## src/rtl/id_ex_if.sv

```systemverilog
// Bundle between the IF/ID register, the register file and the ID/EX pipeline stage.
interface id_ex_if #(
  parameter int unsigned CNT_W = 16
);
  logic [31:0]      IF_ID_inst_i;
  logic [31:0]      IF_ID_pc_i;
  logic [31:0]      RSdata_i;
  logic [31:0]      RTdata_i;
  logic [31:0]      Imm32_i;
  logic             flush_i;
  logic             PCWrite_o;
  logic             IF_ID_Write_o;
  logic             ID_EX_RegWrite_o;
  logic             ID_EX_MemtoReg_o;
  logic             ID_EX_MemRead_o;
  logic             ID_EX_MemWrite_o;
  logic             ID_EX_ALUSrc_o;
  logic             ID_EX_RegDst_o;
  logic             ID_EX_Branch_o;
  logic [1:0]       ID_EX_ALUOp_o;
  logic [31:0]      ID_EX_pc_o;
  logic [31:0]      ID_EX_RSdata_o;
  logic [31:0]      ID_EX_RTdata_o;
  logic [31:0]      ID_EX_Imm_o;
  logic [4:0]       ID_EX_RSaddr_o;
  logic [4:0]       ID_EX_RTaddr_o;
  logic [4:0]       ID_EX_RDaddr_o;
  logic [CNT_W-1:0] stall_cnt_o;

  modport slave (
    input  IF_ID_inst_i, IF_ID_pc_i, RSdata_i, RTdata_i, Imm32_i, flush_i,
    output PCWrite_o, IF_ID_Write_o,
    output ID_EX_RegWrite_o, ID_EX_MemtoReg_o, ID_EX_MemRead_o, ID_EX_MemWrite_o,
    output ID_EX_ALUSrc_o, ID_EX_RegDst_o, ID_EX_Branch_o, ID_EX_ALUOp_o,
    output ID_EX_pc_o, ID_EX_RSdata_o, ID_EX_RTdata_o, ID_EX_Imm_o,
    output ID_EX_RSaddr_o, ID_EX_RTaddr_o, ID_EX_RDaddr_o, stall_cnt_o
  );

  modport master (
    output IF_ID_inst_i, IF_ID_pc_i, RSdata_i, RTdata_i, Imm32_i, flush_i,
    input  PCWrite_o, IF_ID_Write_o,
    input  ID_EX_RegWrite_o, ID_EX_MemtoReg_o, ID_EX_MemRead_o, ID_EX_MemWrite_o,
    input  ID_EX_ALUSrc_o, ID_EX_RegDst_o, ID_EX_Branch_o, ID_EX_ALUOp_o,
    input  ID_EX_pc_o, ID_EX_RSdata_o, ID_EX_RTdata_o, ID_EX_Imm_o,
    input  ID_EX_RSaddr_o, ID_EX_RTaddr_o, ID_EX_RDaddr_o, stall_cnt_o
  );
endinterface

```

## src/rtl/id_ex_stage.sv

```systemverilog
// MIPS-subset decode stage and ID/EX pipeline register with load-use hazard
// detection, flush-driven bubbles and a saturating stall counter.
module id_ex_stage #(
  parameter int unsigned CNT_W = 16
) (
  input  logic   clk_i,
  input  logic   rst_ni,
  id_ex_if.slave bus
);

  localparam int unsigned XLEN = 32;
  localparam int unsigned RW   = 5;
  localparam int unsigned OPW  = 6;

  localparam logic [OPW-1:0] OP_RTYPE = 6'h00;
  localparam logic [OPW-1:0] OP_ADDI  = 6'h08;
  localparam logic [OPW-1:0] OP_LW    = 6'h23;
  localparam logic [OPW-1:0] OP_SW    = 6'h2B;
  localparam logic [OPW-1:0] OP_BEQ   = 6'h04;

  typedef struct packed {
    logic       reg_write;
    logic       mem_to_reg;
    logic       mem_read;
    logic       mem_write;
    logic       alu_src;
    logic       reg_dst;
    logic       branch;
    logic [1:0] alu_op;
  } ctrl_t;

  logic [OPW-1:0] opcode_c;
  logic [RW-1:0]  rs_c;
  logic [RW-1:0]  rt_c;
  logic [RW-1:0]  rd_c;
  ctrl_t          dec_c;
  logic           reads_rs_c;
  logic           reads_rt_c;
  logic           hazard_c;
  logic           stall_c;

  ctrl_t            ctrl_q,   ctrl_d;
  logic [XLEN-1:0]  pc_q,     pc_d;
  logic [XLEN-1:0]  rsdata_q, rsdata_d;
  logic [XLEN-1:0]  rtdata_q, rtdata_d;
  logic [XLEN-1:0]  imm_q,    imm_d;
  logic [RW-1:0]    rsaddr_q, rsaddr_d;
  logic [RW-1:0]    rtaddr_q, rtaddr_d;
  logic [RW-1:0]    rdaddr_q, rdaddr_d;
  logic [CNT_W-1:0] cnt_q,    cnt_d;

  assign opcode_c = bus.IF_ID_inst_i[31:26];
  assign rs_c     = bus.IF_ID_inst_i[25:21];
  assign rt_c     = bus.IF_ID_inst_i[20:16];
  assign rd_c     = bus.IF_ID_inst_i[15:11];

  // Opcode decode and source-register usage of the instruction in IF/ID.
  always_comb begin
    dec_c      = '0;
    reads_rs_c = 1'b0;
    reads_rt_c = 1'b0;
    case (opcode_c)
      OP_RTYPE: begin
        dec_c.reg_write = 1'b1;
        dec_c.reg_dst   = 1'b1;
        dec_c.alu_op    = 2'b10;
        reads_rs_c      = 1'b1;
        reads_rt_c      = 1'b1;
      end
      OP_ADDI: begin
        dec_c.reg_write = 1'b1;
        dec_c.alu_src   = 1'b1;
        reads_rs_c      = 1'b1;
      end
      OP_LW: begin
        dec_c.reg_write  = 1'b1;
        dec_c.mem_to_reg = 1'b1;
        dec_c.mem_read   = 1'b1;
        dec_c.alu_src    = 1'b1;
        reads_rs_c       = 1'b1;
      end
      OP_SW: begin
        dec_c.mem_write = 1'b1;
        dec_c.alu_src   = 1'b1;
        reads_rs_c      = 1'b1;
        reads_rt_c      = 1'b1;
      end
      OP_BEQ: begin
        dec_c.branch = 1'b1;
        dec_c.alu_op = 2'b01;
        reads_rs_c   = 1'b1;
        reads_rt_c   = 1'b1;
      end
      default: begin
        dec_c = '0;
      end
    endcase
  end

  // A load in EX whose destination feeds the IF/ID instruction; $0 never hazards.
  assign hazard_c = ctrl_q.mem_read && (rtaddr_q != '0) &&
                    ((reads_rs_c && (rs_c == rtaddr_q)) ||
                     (reads_rt_c && (rt_c == rtaddr_q)));
  assign stall_c  = hazard_c && !bus.flush_i;

  assign bus.PCWrite_o     = !stall_c;
  assign bus.IF_ID_Write_o = !stall_c;

  // Next-state: data always follows the inputs, only controls are squashed.
  always_comb begin
    ctrl_d   = dec_c;
    pc_d     = bus.IF_ID_pc_i;
    rsdata_d = bus.RSdata_i;
    rtdata_d = bus.RTdata_i;
    imm_d    = bus.Imm32_i;
    rsaddr_d = rs_c;
    rtaddr_d = rt_c;
    rdaddr_d = rd_c;
    cnt_d    = cnt_q;
    if (stall_c || bus.flush_i) begin
      ctrl_d = '0;
    end
    if (stall_c && (cnt_q != {CNT_W{1'b1}})) begin
      cnt_d = cnt_q + CNT_W'(1);
    end
  end

  always_ff @(posedge clk_i or negedge rst_ni) begin
    if (!rst_ni) begin
      ctrl_q   <= '0;
      pc_q     <= '0;
      rsdata_q <= '0;
      rtdata_q <= '0;
      imm_q    <= '0;
      rsaddr_q <= '0;
      rtaddr_q <= '0;
      rdaddr_q <= '0;
      cnt_q    <= '0;
    end else begin
      ctrl_q   <= ctrl_d;
      pc_q     <= pc_d;
      rsdata_q <= rsdata_d;
      rtdata_q <= rtdata_d;
      imm_q    <= imm_d;
      rsaddr_q <= rsaddr_d;
      rtaddr_q <= rtaddr_d;
      rdaddr_q <= rdaddr_d;
      cnt_q    <= cnt_d;
    end
  end

  assign bus.ID_EX_RegWrite_o = ctrl_q.reg_write;
  assign bus.ID_EX_MemtoReg_o = ctrl_q.mem_to_reg;
  assign bus.ID_EX_MemRead_o  = ctrl_q.mem_read;
  assign bus.ID_EX_MemWrite_o = ctrl_q.mem_write;
  assign bus.ID_EX_ALUSrc_o   = ctrl_q.alu_src;
  assign bus.ID_EX_RegDst_o   = ctrl_q.reg_dst;
  assign bus.ID_EX_Branch_o   = ctrl_q.branch;
  assign bus.ID_EX_ALUOp_o    = ctrl_q.alu_op;
  assign bus.ID_EX_pc_o       = pc_q;
  assign bus.ID_EX_RSdata_o   = rsdata_q;
  assign bus.ID_EX_RTdata_o   = rtdata_q;
  assign bus.ID_EX_Imm_o      = imm_q;
  assign bus.ID_EX_RSaddr_o   = rsaddr_q;
  assign bus.ID_EX_RTaddr_o   = rtaddr_q;
  assign bus.ID_EX_RDaddr_o   = rdaddr_q;
  assign bus.stall_cnt_o      = cnt_q;

endmodule

```

## src/flat_wrapper.sv

```systemverilog
// flat-port wrapper written by rule: the top's interface ports become plain ports
module id_ex_stage_flat 
#(
  parameter int unsigned CNT_W = 16
)
  (clk_i, rst_ni, bus_IF_ID_inst_i, bus_IF_ID_pc_i, bus_RSdata_i, bus_RTdata_i, bus_Imm32_i, bus_flush_i, bus_PCWrite_o, bus_IF_ID_Write_o, bus_ID_EX_RegWrite_o, bus_ID_EX_MemtoReg_o, bus_ID_EX_MemRead_o, bus_ID_EX_MemWrite_o, bus_ID_EX_ALUSrc_o, bus_ID_EX_RegDst_o, bus_ID_EX_Branch_o, bus_ID_EX_ALUOp_o, bus_ID_EX_pc_o, bus_ID_EX_RSdata_o, bus_ID_EX_RTdata_o, bus_ID_EX_Imm_o, bus_ID_EX_RSaddr_o, bus_ID_EX_RTaddr_o, bus_ID_EX_RDaddr_o, bus_stall_cnt_o);
  id_ex_if #(.CNT_W(CNT_W)) bus_i ();
  input  logic clk_i;
  input  logic rst_ni;
  input wire logic [$bits(bus_i.IF_ID_inst_i)-1:0] bus_IF_ID_inst_i;
  input wire logic [$bits(bus_i.IF_ID_pc_i)-1:0] bus_IF_ID_pc_i;
  input wire logic [$bits(bus_i.RSdata_i)-1:0] bus_RSdata_i;
  input wire logic [$bits(bus_i.RTdata_i)-1:0] bus_RTdata_i;
  input wire logic [$bits(bus_i.Imm32_i)-1:0] bus_Imm32_i;
  input wire logic [$bits(bus_i.flush_i)-1:0] bus_flush_i;
  output wire logic [$bits(bus_i.PCWrite_o)-1:0] bus_PCWrite_o;
  output wire logic [$bits(bus_i.IF_ID_Write_o)-1:0] bus_IF_ID_Write_o;
  output wire logic [$bits(bus_i.ID_EX_RegWrite_o)-1:0] bus_ID_EX_RegWrite_o;
  output wire logic [$bits(bus_i.ID_EX_MemtoReg_o)-1:0] bus_ID_EX_MemtoReg_o;
  output wire logic [$bits(bus_i.ID_EX_MemRead_o)-1:0] bus_ID_EX_MemRead_o;
  output wire logic [$bits(bus_i.ID_EX_MemWrite_o)-1:0] bus_ID_EX_MemWrite_o;
  output wire logic [$bits(bus_i.ID_EX_ALUSrc_o)-1:0] bus_ID_EX_ALUSrc_o;
  output wire logic [$bits(bus_i.ID_EX_RegDst_o)-1:0] bus_ID_EX_RegDst_o;
  output wire logic [$bits(bus_i.ID_EX_Branch_o)-1:0] bus_ID_EX_Branch_o;
  output wire logic [$bits(bus_i.ID_EX_ALUOp_o)-1:0] bus_ID_EX_ALUOp_o;
  output wire logic [$bits(bus_i.ID_EX_pc_o)-1:0] bus_ID_EX_pc_o;
  output wire logic [$bits(bus_i.ID_EX_RSdata_o)-1:0] bus_ID_EX_RSdata_o;
  output wire logic [$bits(bus_i.ID_EX_RTdata_o)-1:0] bus_ID_EX_RTdata_o;
  output wire logic [$bits(bus_i.ID_EX_Imm_o)-1:0] bus_ID_EX_Imm_o;
  output wire logic [$bits(bus_i.ID_EX_RSaddr_o)-1:0] bus_ID_EX_RSaddr_o;
  output wire logic [$bits(bus_i.ID_EX_RTaddr_o)-1:0] bus_ID_EX_RTaddr_o;
  output wire logic [$bits(bus_i.ID_EX_RDaddr_o)-1:0] bus_ID_EX_RDaddr_o;
  output wire logic [$bits(bus_i.stall_cnt_o)-1:0] bus_stall_cnt_o;
  assign bus_i.IF_ID_inst_i = bus_IF_ID_inst_i;
  assign bus_i.IF_ID_pc_i = bus_IF_ID_pc_i;
  assign bus_i.RSdata_i = bus_RSdata_i;
  assign bus_i.RTdata_i = bus_RTdata_i;
  assign bus_i.Imm32_i = bus_Imm32_i;
  assign bus_i.flush_i = bus_flush_i;
  assign bus_PCWrite_o = bus_i.PCWrite_o;
  assign bus_IF_ID_Write_o = bus_i.IF_ID_Write_o;
  assign bus_ID_EX_RegWrite_o = bus_i.ID_EX_RegWrite_o;
  assign bus_ID_EX_MemtoReg_o = bus_i.ID_EX_MemtoReg_o;
  assign bus_ID_EX_MemRead_o = bus_i.ID_EX_MemRead_o;
  assign bus_ID_EX_MemWrite_o = bus_i.ID_EX_MemWrite_o;
  assign bus_ID_EX_ALUSrc_o = bus_i.ID_EX_ALUSrc_o;
  assign bus_ID_EX_RegDst_o = bus_i.ID_EX_RegDst_o;
  assign bus_ID_EX_Branch_o = bus_i.ID_EX_Branch_o;
  assign bus_ID_EX_ALUOp_o = bus_i.ID_EX_ALUOp_o;
  assign bus_ID_EX_pc_o = bus_i.ID_EX_pc_o;
  assign bus_ID_EX_RSdata_o = bus_i.ID_EX_RSdata_o;
  assign bus_ID_EX_RTdata_o = bus_i.ID_EX_RTdata_o;
  assign bus_ID_EX_Imm_o = bus_i.ID_EX_Imm_o;
  assign bus_ID_EX_RSaddr_o = bus_i.ID_EX_RSaddr_o;
  assign bus_ID_EX_RTaddr_o = bus_i.ID_EX_RTaddr_o;
  assign bus_ID_EX_RDaddr_o = bus_i.ID_EX_RDaddr_o;
  assign bus_stall_cnt_o = bus_i.stall_cnt_o;
  id_ex_stage #(.CNT_W(CNT_W)) u_core (.clk_i(clk_i), .rst_ni(rst_ni), .bus(bus_i));
endmodule
```

## config.mk

```make
export PLATFORM = ihp-sg13g2
export DESIGN_NAME = id_ex_stage_flat
export DESIGN_NICKNAME = d
export VERILOG_FILES = /design/src/rtl/id_ex_if.sv /design/src/rtl/id_ex_stage.sv /design/src/flat_wrapper.sv
export SDC_FILE = /design/constraint.sdc
export NUM_CORES = 1
export LEC_CHECK = 0
export BUFFER_PORTS_ARGS = -buffer_cell sg13g2_buf_2
export CORE_UTILIZATION = 35
export CTS_BUF_LIST = sg13g2_buf_2 sg13g2_buf_4 sg13g2_buf_8
export DETAILED_ROUTE_END_ITERATION = 10
export PLACE_DENSITY = 0.72
export REMOVE_ABC_BUFFERS = 1
export SETUP_SLACK_MARGIN = 0.1
export SLEW_MARGIN = 5
export SYNTH_ARGS = -nofsm -noshare
export SYNTH_HDL_FRONTEND = slang
export SYNTH_SLANG_ARGS = --single-unit
```

## constraint.sdc

```tcl
create_clock -name clk_i -period 1.5 [get_ports clk_i]
set_input_delay 0.15 -clock clk_i [delete_from_list [all_inputs] [get_ports clk_i]]
set_output_delay 0.15 -clock clk_i [all_outputs]
set_load 0.01 [all_outputs]
```

==> metrics.txt, run 1 <==
status=finished with violations; failing checks=fanout limit; fin. max-slew vios=0; leakage=775.4 nW; TritonCTS buffer count=49; clk buf depth=3; CTS Sinks=165; grt Metal4 use=0.3078%; clock slew seen by the registers of the worst setup and hold paths=30 ps; CP endpoint kind=flop; Cells after Synth=274; multi-input combinational cell area=1083 µm²; ANT nets after route=0; Layout Utilization=63.07%; HP Class=input pin to flop; Cell Pwr Density=645.4 nW/µm²; FILL cells=1,107; Critical Path Most Common Cell=buf_1; Non-Filler Instances=846; number of H-tree levels=5; final number of setup-violating endpoints=0; max_cap viols=0; Fin. Hold Viols=0; drc violations=0; die height=197.4 µm; CP Data Arrival Time=about 1600 ps; Rows=42; Layout area overhead=75.52%; largest net degree at the start of global routing=17; syn avg cell area=roughly 34 µm²; Die X=197.4 µm; worst path cell trace=xnor2_1 > nand4_1 > nor3_2 > a22oi_1 > buf_2 > nand2b_2 > buf_1 > buf_1 > buf_1 > buf_1 > buf_1 > o21ai_1; Total GRT Usage=9.714%; Via-to-Cell Ratio=about 5.2; clk_skew=6.171 ps; GP Congestion=0.5843; fraction of layout cells with a size suffix above 1=a little under half; post-DP HPWL=19,870 µm; Worst path max stage delay=190 ps; Setup WS post-layout=49.26 ps; root buf cell=buf_8; CTS tree=done; Metal2 Track Usage GR=between 20% and 30%; RSZ-0062 raised after global routing=yes; sequential area share after synthesis=87.59%; Port Buffers=321; WP buf/inv=6; post-synthesis register bit count=165; Critical Path Fanout Max=4; CP max stage cell=dfrbpq_2; worst setup path category=flop to flop; first-pass GRT wire length=41,120 µm; DR WL/cell=between 30 and 40 µm; Initial Util=35.93%; Routed WL=29,110 µm; cell family with most CP delay=buffers and inverters; die area=38,960 µm²; CP required=roughly 1700 ps; pins over their fanout limit=1; IO Count=around 330; crit start category=flop; dpl cells=630; initial drt markers=280; tap cells=0; initial antenna violation count=0; commonest cells after routing, fill and taps aside=buf_2, dfrbpq_1, dlygate4sd3_1, buf_8, buf_1; synth warn=1; latest clock arrival within the worst-skew pair=300 ps; Register Area=8090 µm²; most common cell after layout, fill and taps aside=buf_2; first-pass detailed-route iteration total=4; pre-CTS setup slack=62.77 ps; via count=4,367; fin crit share=a little over nine tenths; VDD IR max=about 8.6 mV; Metal3 usage=13.42%; FMAX=689.3 MHz; GR Overflow Total=0; post-synth design cell area=9228 µm²; Top Usage Layer GRT=Metal2; Ant. Diodes=0; worst slew pin tran=between 200 and 250 ps; count of cell types in the netlist=23; WHS=about 42 ps; number of global-route vias before repair=4,737; core area=25,680 µm²; NumNets Final=1,006; headroom to the max-slew limit=90.11%; fin crit period=1451 ps
[per-stage QoR]
stage                     TNS (ps)  cell area [µm²]  total power, mW
after floorplan                  0             9170            6.142
after global placement           0            12430            6.506
after detailed placement         0            12430            6.525
after CTS                        0            15960            10.43
after global routing        -160.0            16200            10.73
final                            0            16200            10.45
[final timing paths]
check                                                  start                     endpoint  slack, ps  cells past startpoint
worst max register to register  u_core.bus.ID_EX_RTaddr_o[2]    u_core.bus.stall_cnt_o[0]         50                     12
worst min-delay path                    bus_IF_ID_inst_i[28]  u_core.bus.ID_EX_ALUOp_o[0]         40                      3
worst max-delay path            u_core.bus.ID_EX_RTaddr_o[2]    u_core.bus.stall_cnt_o[0]         50                     12
max in group asynchronous                             rst_ni     u_core.bus.ID_EX_pc_o[1]        860                      4
worst min register to register     u_core.bus.stall_cnt_o[4]    u_core.bus.stall_cnt_o[4]        290                      1
min in group asynchronous                             rst_ni    u_core.bus.ID_EX_Imm_o[0]        200                      2
[area by class of cell]
class / count / share of cell area (%)
Timing Repair Buffer: 525 / 35.69
Clock inverter: 5 / 0.1680
Sequential cell: 165 / 49.95
Inverter: 11 / 0.3697
Clock buffer: 49 / 7.136
Multi-Input combinational cell: 91 / 6.688
[worst register-to-register path, stage by stage (launching register included)]
cell and delay, ps:
dfrbpq_2 190, xnor2_1 90, nand4_1 150, nor3_2 100, a22oi_1 110, buf_2 110
nand2b_2 150, buf_1 90, buf_1 60, buf_1 70, buf_1 60, buf_1 60
o21ai_1 90
[synthesized netlist by cell type (all sizes together)]
cell,n,area [µm²]
dfrbpq,165,8083
a21o,1,12.70
mux2,4,72.58
a22oi,1,10.85
buf,7,58.06
nor3,13,117.9
a221oi,1,14.52
a21oi,2,18.14
o21ai,5,45.36
or3,3,38.10
nor2,6,43.55
or4,1,14.52
xnor2,7,101.6
nand3b,2,25.40
nand4,6,65.32
nor4,8,119.8
xor2,13,188.7
nand2b,2,18.14
inv,11,59.88
nand2,14,101.6
nand3,2,18.14
[power breakdown]
group,internal (mW),switching [mW],total [mW]
Sequential,6.00,0.0396,6.04
Clock,2.40,1.31,3.71
Combinational,0.428,0.277,0.705
Total,8.83,1.63,10.5
[registers in the layout, summed over array words and instances (netlist names)]
name,count
u_core.bus.ID_EX_RTdata_o,32
u_core.bus.ID_EX_RTaddr_o,5
u_core.bus.ID_EX_RegWrite_o,1
u_core.bus.ID_EX_RDaddr_o,5
u_core.bus.ID_EX_ALUOp_o,2
u_core.bus.ID_EX_MemRead_o,1
u_core.bus.stall_cnt_o,16
u_core.bus.ID_EX_pc_o,32
u_core.bus.ID_EX_RSaddr_o,5
u_core.bus.ID_EX_MemWrite_o,1
u_core.bus.ID_EX_ALUSrc_o,1
u_core.bus.ID_EX_Imm_o,32
u_core.bus.ID_EX_RSdata_o,32
[per-layer routing]
layer / vias to the layer above / share of wire (%) / wire (µm)
Metal5: - / 0 / 0
Metal4: 0 / 1.2 / 361
Metal3: 46 / 39 / 11400
Metal2: 2119 / 60 / 17350
Metal1: 2202 / - / -
[kinds of logic (layout without fill, tap and decap cells)]
| kind of cell | count (synthesis) | count (layout) | synth area share (%) |
|---|---|---|---|
| mux | 4 | 4 | 0.7865 |
| simple gates | 57 | 57 | 6.095 |
| buf+inv | 18 | 590 | 1.278 |
| xor+xnor | 20 | 20 | 3.146 |
| compound gates | 10 | 10 | 1.101 |
| flops | 165 | 165 | 87.59 |
[timing repair]
action,CTS,global route
resized for setup,7,9
hold buffers,139,5
endpoints found under the hold margin,144,5
setup buffers,8,10
pin swaps,5,7
cloned,0,0
endpoints found under the setup margin,7,15
Power figures use the tool's default switching activity.
==> inputs of run 2 (changes only) <==
--- a/config.mk
+++ b/config.mk
@@ -6,10 +6,11 @@
 export NUM_CORES = 1
 export LEC_CHECK = 0
 export BUFFER_PORTS_ARGS = -buffer_cell sg13g2_buf_2
-export CORE_UTILIZATION = 35
+export CORE_ASPECT_RATIO = 1.4
+export CORE_UTILIZATION = 45
 export CTS_BUF_LIST = sg13g2_buf_2 sg13g2_buf_4 sg13g2_buf_8
 export DETAILED_ROUTE_END_ITERATION = 10
-export PLACE_DENSITY = 0.72
+export PLACE_DENSITY = 0.89
 export REMOVE_ABC_BUFFERS = 1
 export SETUP_SLACK_MARGIN = 0.1
 export SLEW_MARGIN = 5
==> run 2 against run 1 <==
  * The run still ends with fanout limit unresolved
  * Critical path depth is 5 lower
  * Global-route usage is 3.8 points higher
  * Flip-flop and latch count stayed put
  * Routed wire length is 18% higher
  * Critical path type is now flop to output pin
  * Critical endpoint is now bus_PCWrite_o
  * Largest cell class unchanged
  * Largest power group unchanged
==> metrics.txt, run 2 (synthesized netlist as in run 1, its figures left out) <==
dpl cells=627 (-0.48%); latest clock arrival within the worst-skew pair=300 ps (about the same); Initial Util=46.05% (+10 points); headroom to the max-slew limit=88.21% (-1.9 points); Metal3 wire length=12,740 µm (+12%); Port Buffers=321 (unchanged); fin. max-slew vios=0 (unchanged); TritonCTS buffer count=49 (unchanged); CP Data Arrival Time=1270 ps (-350 ps); WHS=53.34 ps (+11.16 ps); core area=20,040 µm² (-22%); VDD IR max=6.276 mV (-27%); fin crit period=1417 ps (-33.73 ps); NumNets Final=998 (-0.80%); Non-Filler Instances=838 (-0.95%); ANT nets after route=0 (unchanged); number of H-tree levels=5 (unchanged); status=finished with violations; die area=31,900 µm² (-18%); Cell Pwr Density=658.8 nW/µm² (+2.1%); Setup WS post-layout=82.99 ps (+33.73 ps); final number of setup-violating endpoints=0 (unchanged); IO Count=333 (unchanged); CTS Sinks=165 (unchanged); GP Congestion=0.5558 (-4.9%); Routed WL=34,360 µm (+18%); crit start category=flop; most common cell after layout, fill and taps aside=buf_2; Ant. Diodes=0 (unchanged); initial drt markers=336 (+20%); via count=4,825 (+10%); pre-CTS setup slack=31.54 ps (-31.24 ps); worst setup path category=flop to output pin; drc violations=0 (unchanged); Total GRT Usage=13.47% (+3.8 points); fraction of layout cells with a size suffix above 1=47.37% (+0.80 points); DP Area=12,410 µm² (-0.13%); HP Class=input pin to flop; tap cells=0 (unchanged); clk_skew=8.006 ps (+1.836 ps); number of global-route vias before repair=4,775 (+0.80%); initial antenna violation count=0 (unchanged); pins over their fanout limit=1 (unchanged); worst slew pin tran=295.6 ps (+47.72 ps); first-pass GRT wire length=45,520 µm (+11%); GR Overflow Total=0 (unchanged); Layout area overhead=74.87%; RSZ-0062 raised after global routing=yes; CP endpoint kind=output pin; failing checks=fanout limit; commonest cells after routing, fill and taps aside=buf_2, dfrbpq_1, dlygate4sd3_1, buf_8, buf_1; Rows=44 (+4.8%); Fin. Hold Viols=0 (unchanged); WL Metal2=19,770 µm (+14%); post-DP HPWL=20,240 µm (+1.9%); Critical Path Fanout Max=3 (-1); die height=204.4 µm (+3.6%); leakage=437.9 nW (-44%); root buf cell=buf_8; clock slew seen by the registers of the worst setup and hold paths=30 ps (about the same); wire length on Metal4=1816 µm (+400%); CTS tree=done; first-pass detailed-route iteration total=4 (unchanged); DR WL/cell=41.00 µm (+19%); max_cap viols=0 (unchanged); CP required=1350 ps (-320 ps); Layout Utilization=80.53% (+17 points); Final Cell Area=16,140 µm² (-0.37%); largest net degree at the start of global routing=17 (unchanged); Die X=156.0 µm (-21%); fin crit share=94.47% (-2.2 points); FMAX=705.7 MHz (+2.4%); clk buf depth=3 (unchanged); Via-to-Cell Ratio=5.758 (+12%)
-- run 2: cell types whose count changed in the layout (fill, tap and decap cells not counted) --
cell    before  now
buf_1       50   42
buf_2      326  327
buf_4        1    2
buf_8       53   51
nor3_1       9    6
nor3_2       4    7
-- run 2: final timing paths --
check / start / slack (ps) / cells after the start / to
max: u_core.bus.ID_EX_RTaddr_o[2] / 80 / 7 / bus_PCWrite_o
max in group asynchronous: rst_ni / 720 / 3 / u_core.bus.ID_EX_RSdata_o[14]
min: bus_IF_ID_inst_i[28] / 50 / 3 / u_core.bus.ID_EX_ALUOp_o[0]
min in group asynchronous: rst_ni / 220 / 2 / u_core.bus.ID_EX_pc_o[10]
min reg2reg: u_core.bus.stall_cnt_o[2] / 300 / 1 / u_core.bus.stall_cnt_o[2]
max reg2reg: u_core.bus.stall_cnt_o[4] / 80 / 7 / u_core.bus.stall_cnt_o[12]
-- run 2: timing repair --
action	4_1_cts	5_1_grt
endpoints found under the setup margin	14	20
gates resized for setup	5	12
endpoints found under the hold margin	144	6
pin swaps	4	5
hold buffers	138	6
setup buffers	7	6
-- run 2: area by class of cell --
type	instances	area (µm²)
multi-input combinational	91	1105
clock buffer	49	1156
fill	613	3901
timing repair buffer	517	5699
inverter	11	59.88
clock inverter	5	27.22
sequential	165	8090
-- run 2: stage by stage --
stage / setup TNS (ps) / power, mW
detailed placement: 0 / 6.527
CTS: 0 / 10.44
global placement: 0 / 6.498
floorplan: 0 / 6.142
global route: -39.44 / 10.84
finish: 0 / 10.63
-- run 2: critical path, stage by stage (launching register included) --
cell      delay (ps)
dfrbpq_2         190
xnor2_1           90
nand4_1          170
nor3_2           100
a22oi_1          100
buf_2            100
nand2b_2         120
buf_2            100
-- run 2: report_power, final --
part,switching (mW),internal (mW)
Sequential,0.0562,6.00
Clock,1.44,2.40
Combinational,0.308,0.429
Total,1.80,8.83
-- run 2: routing by layer --
layer | part of all wire, % | GRT usage (%)
Metal3 | 37 | 17.72
Metal5 | 0.084 | 0
Metal2 | 58 | 37.78
Metal4 | 5.3 | 0.5325
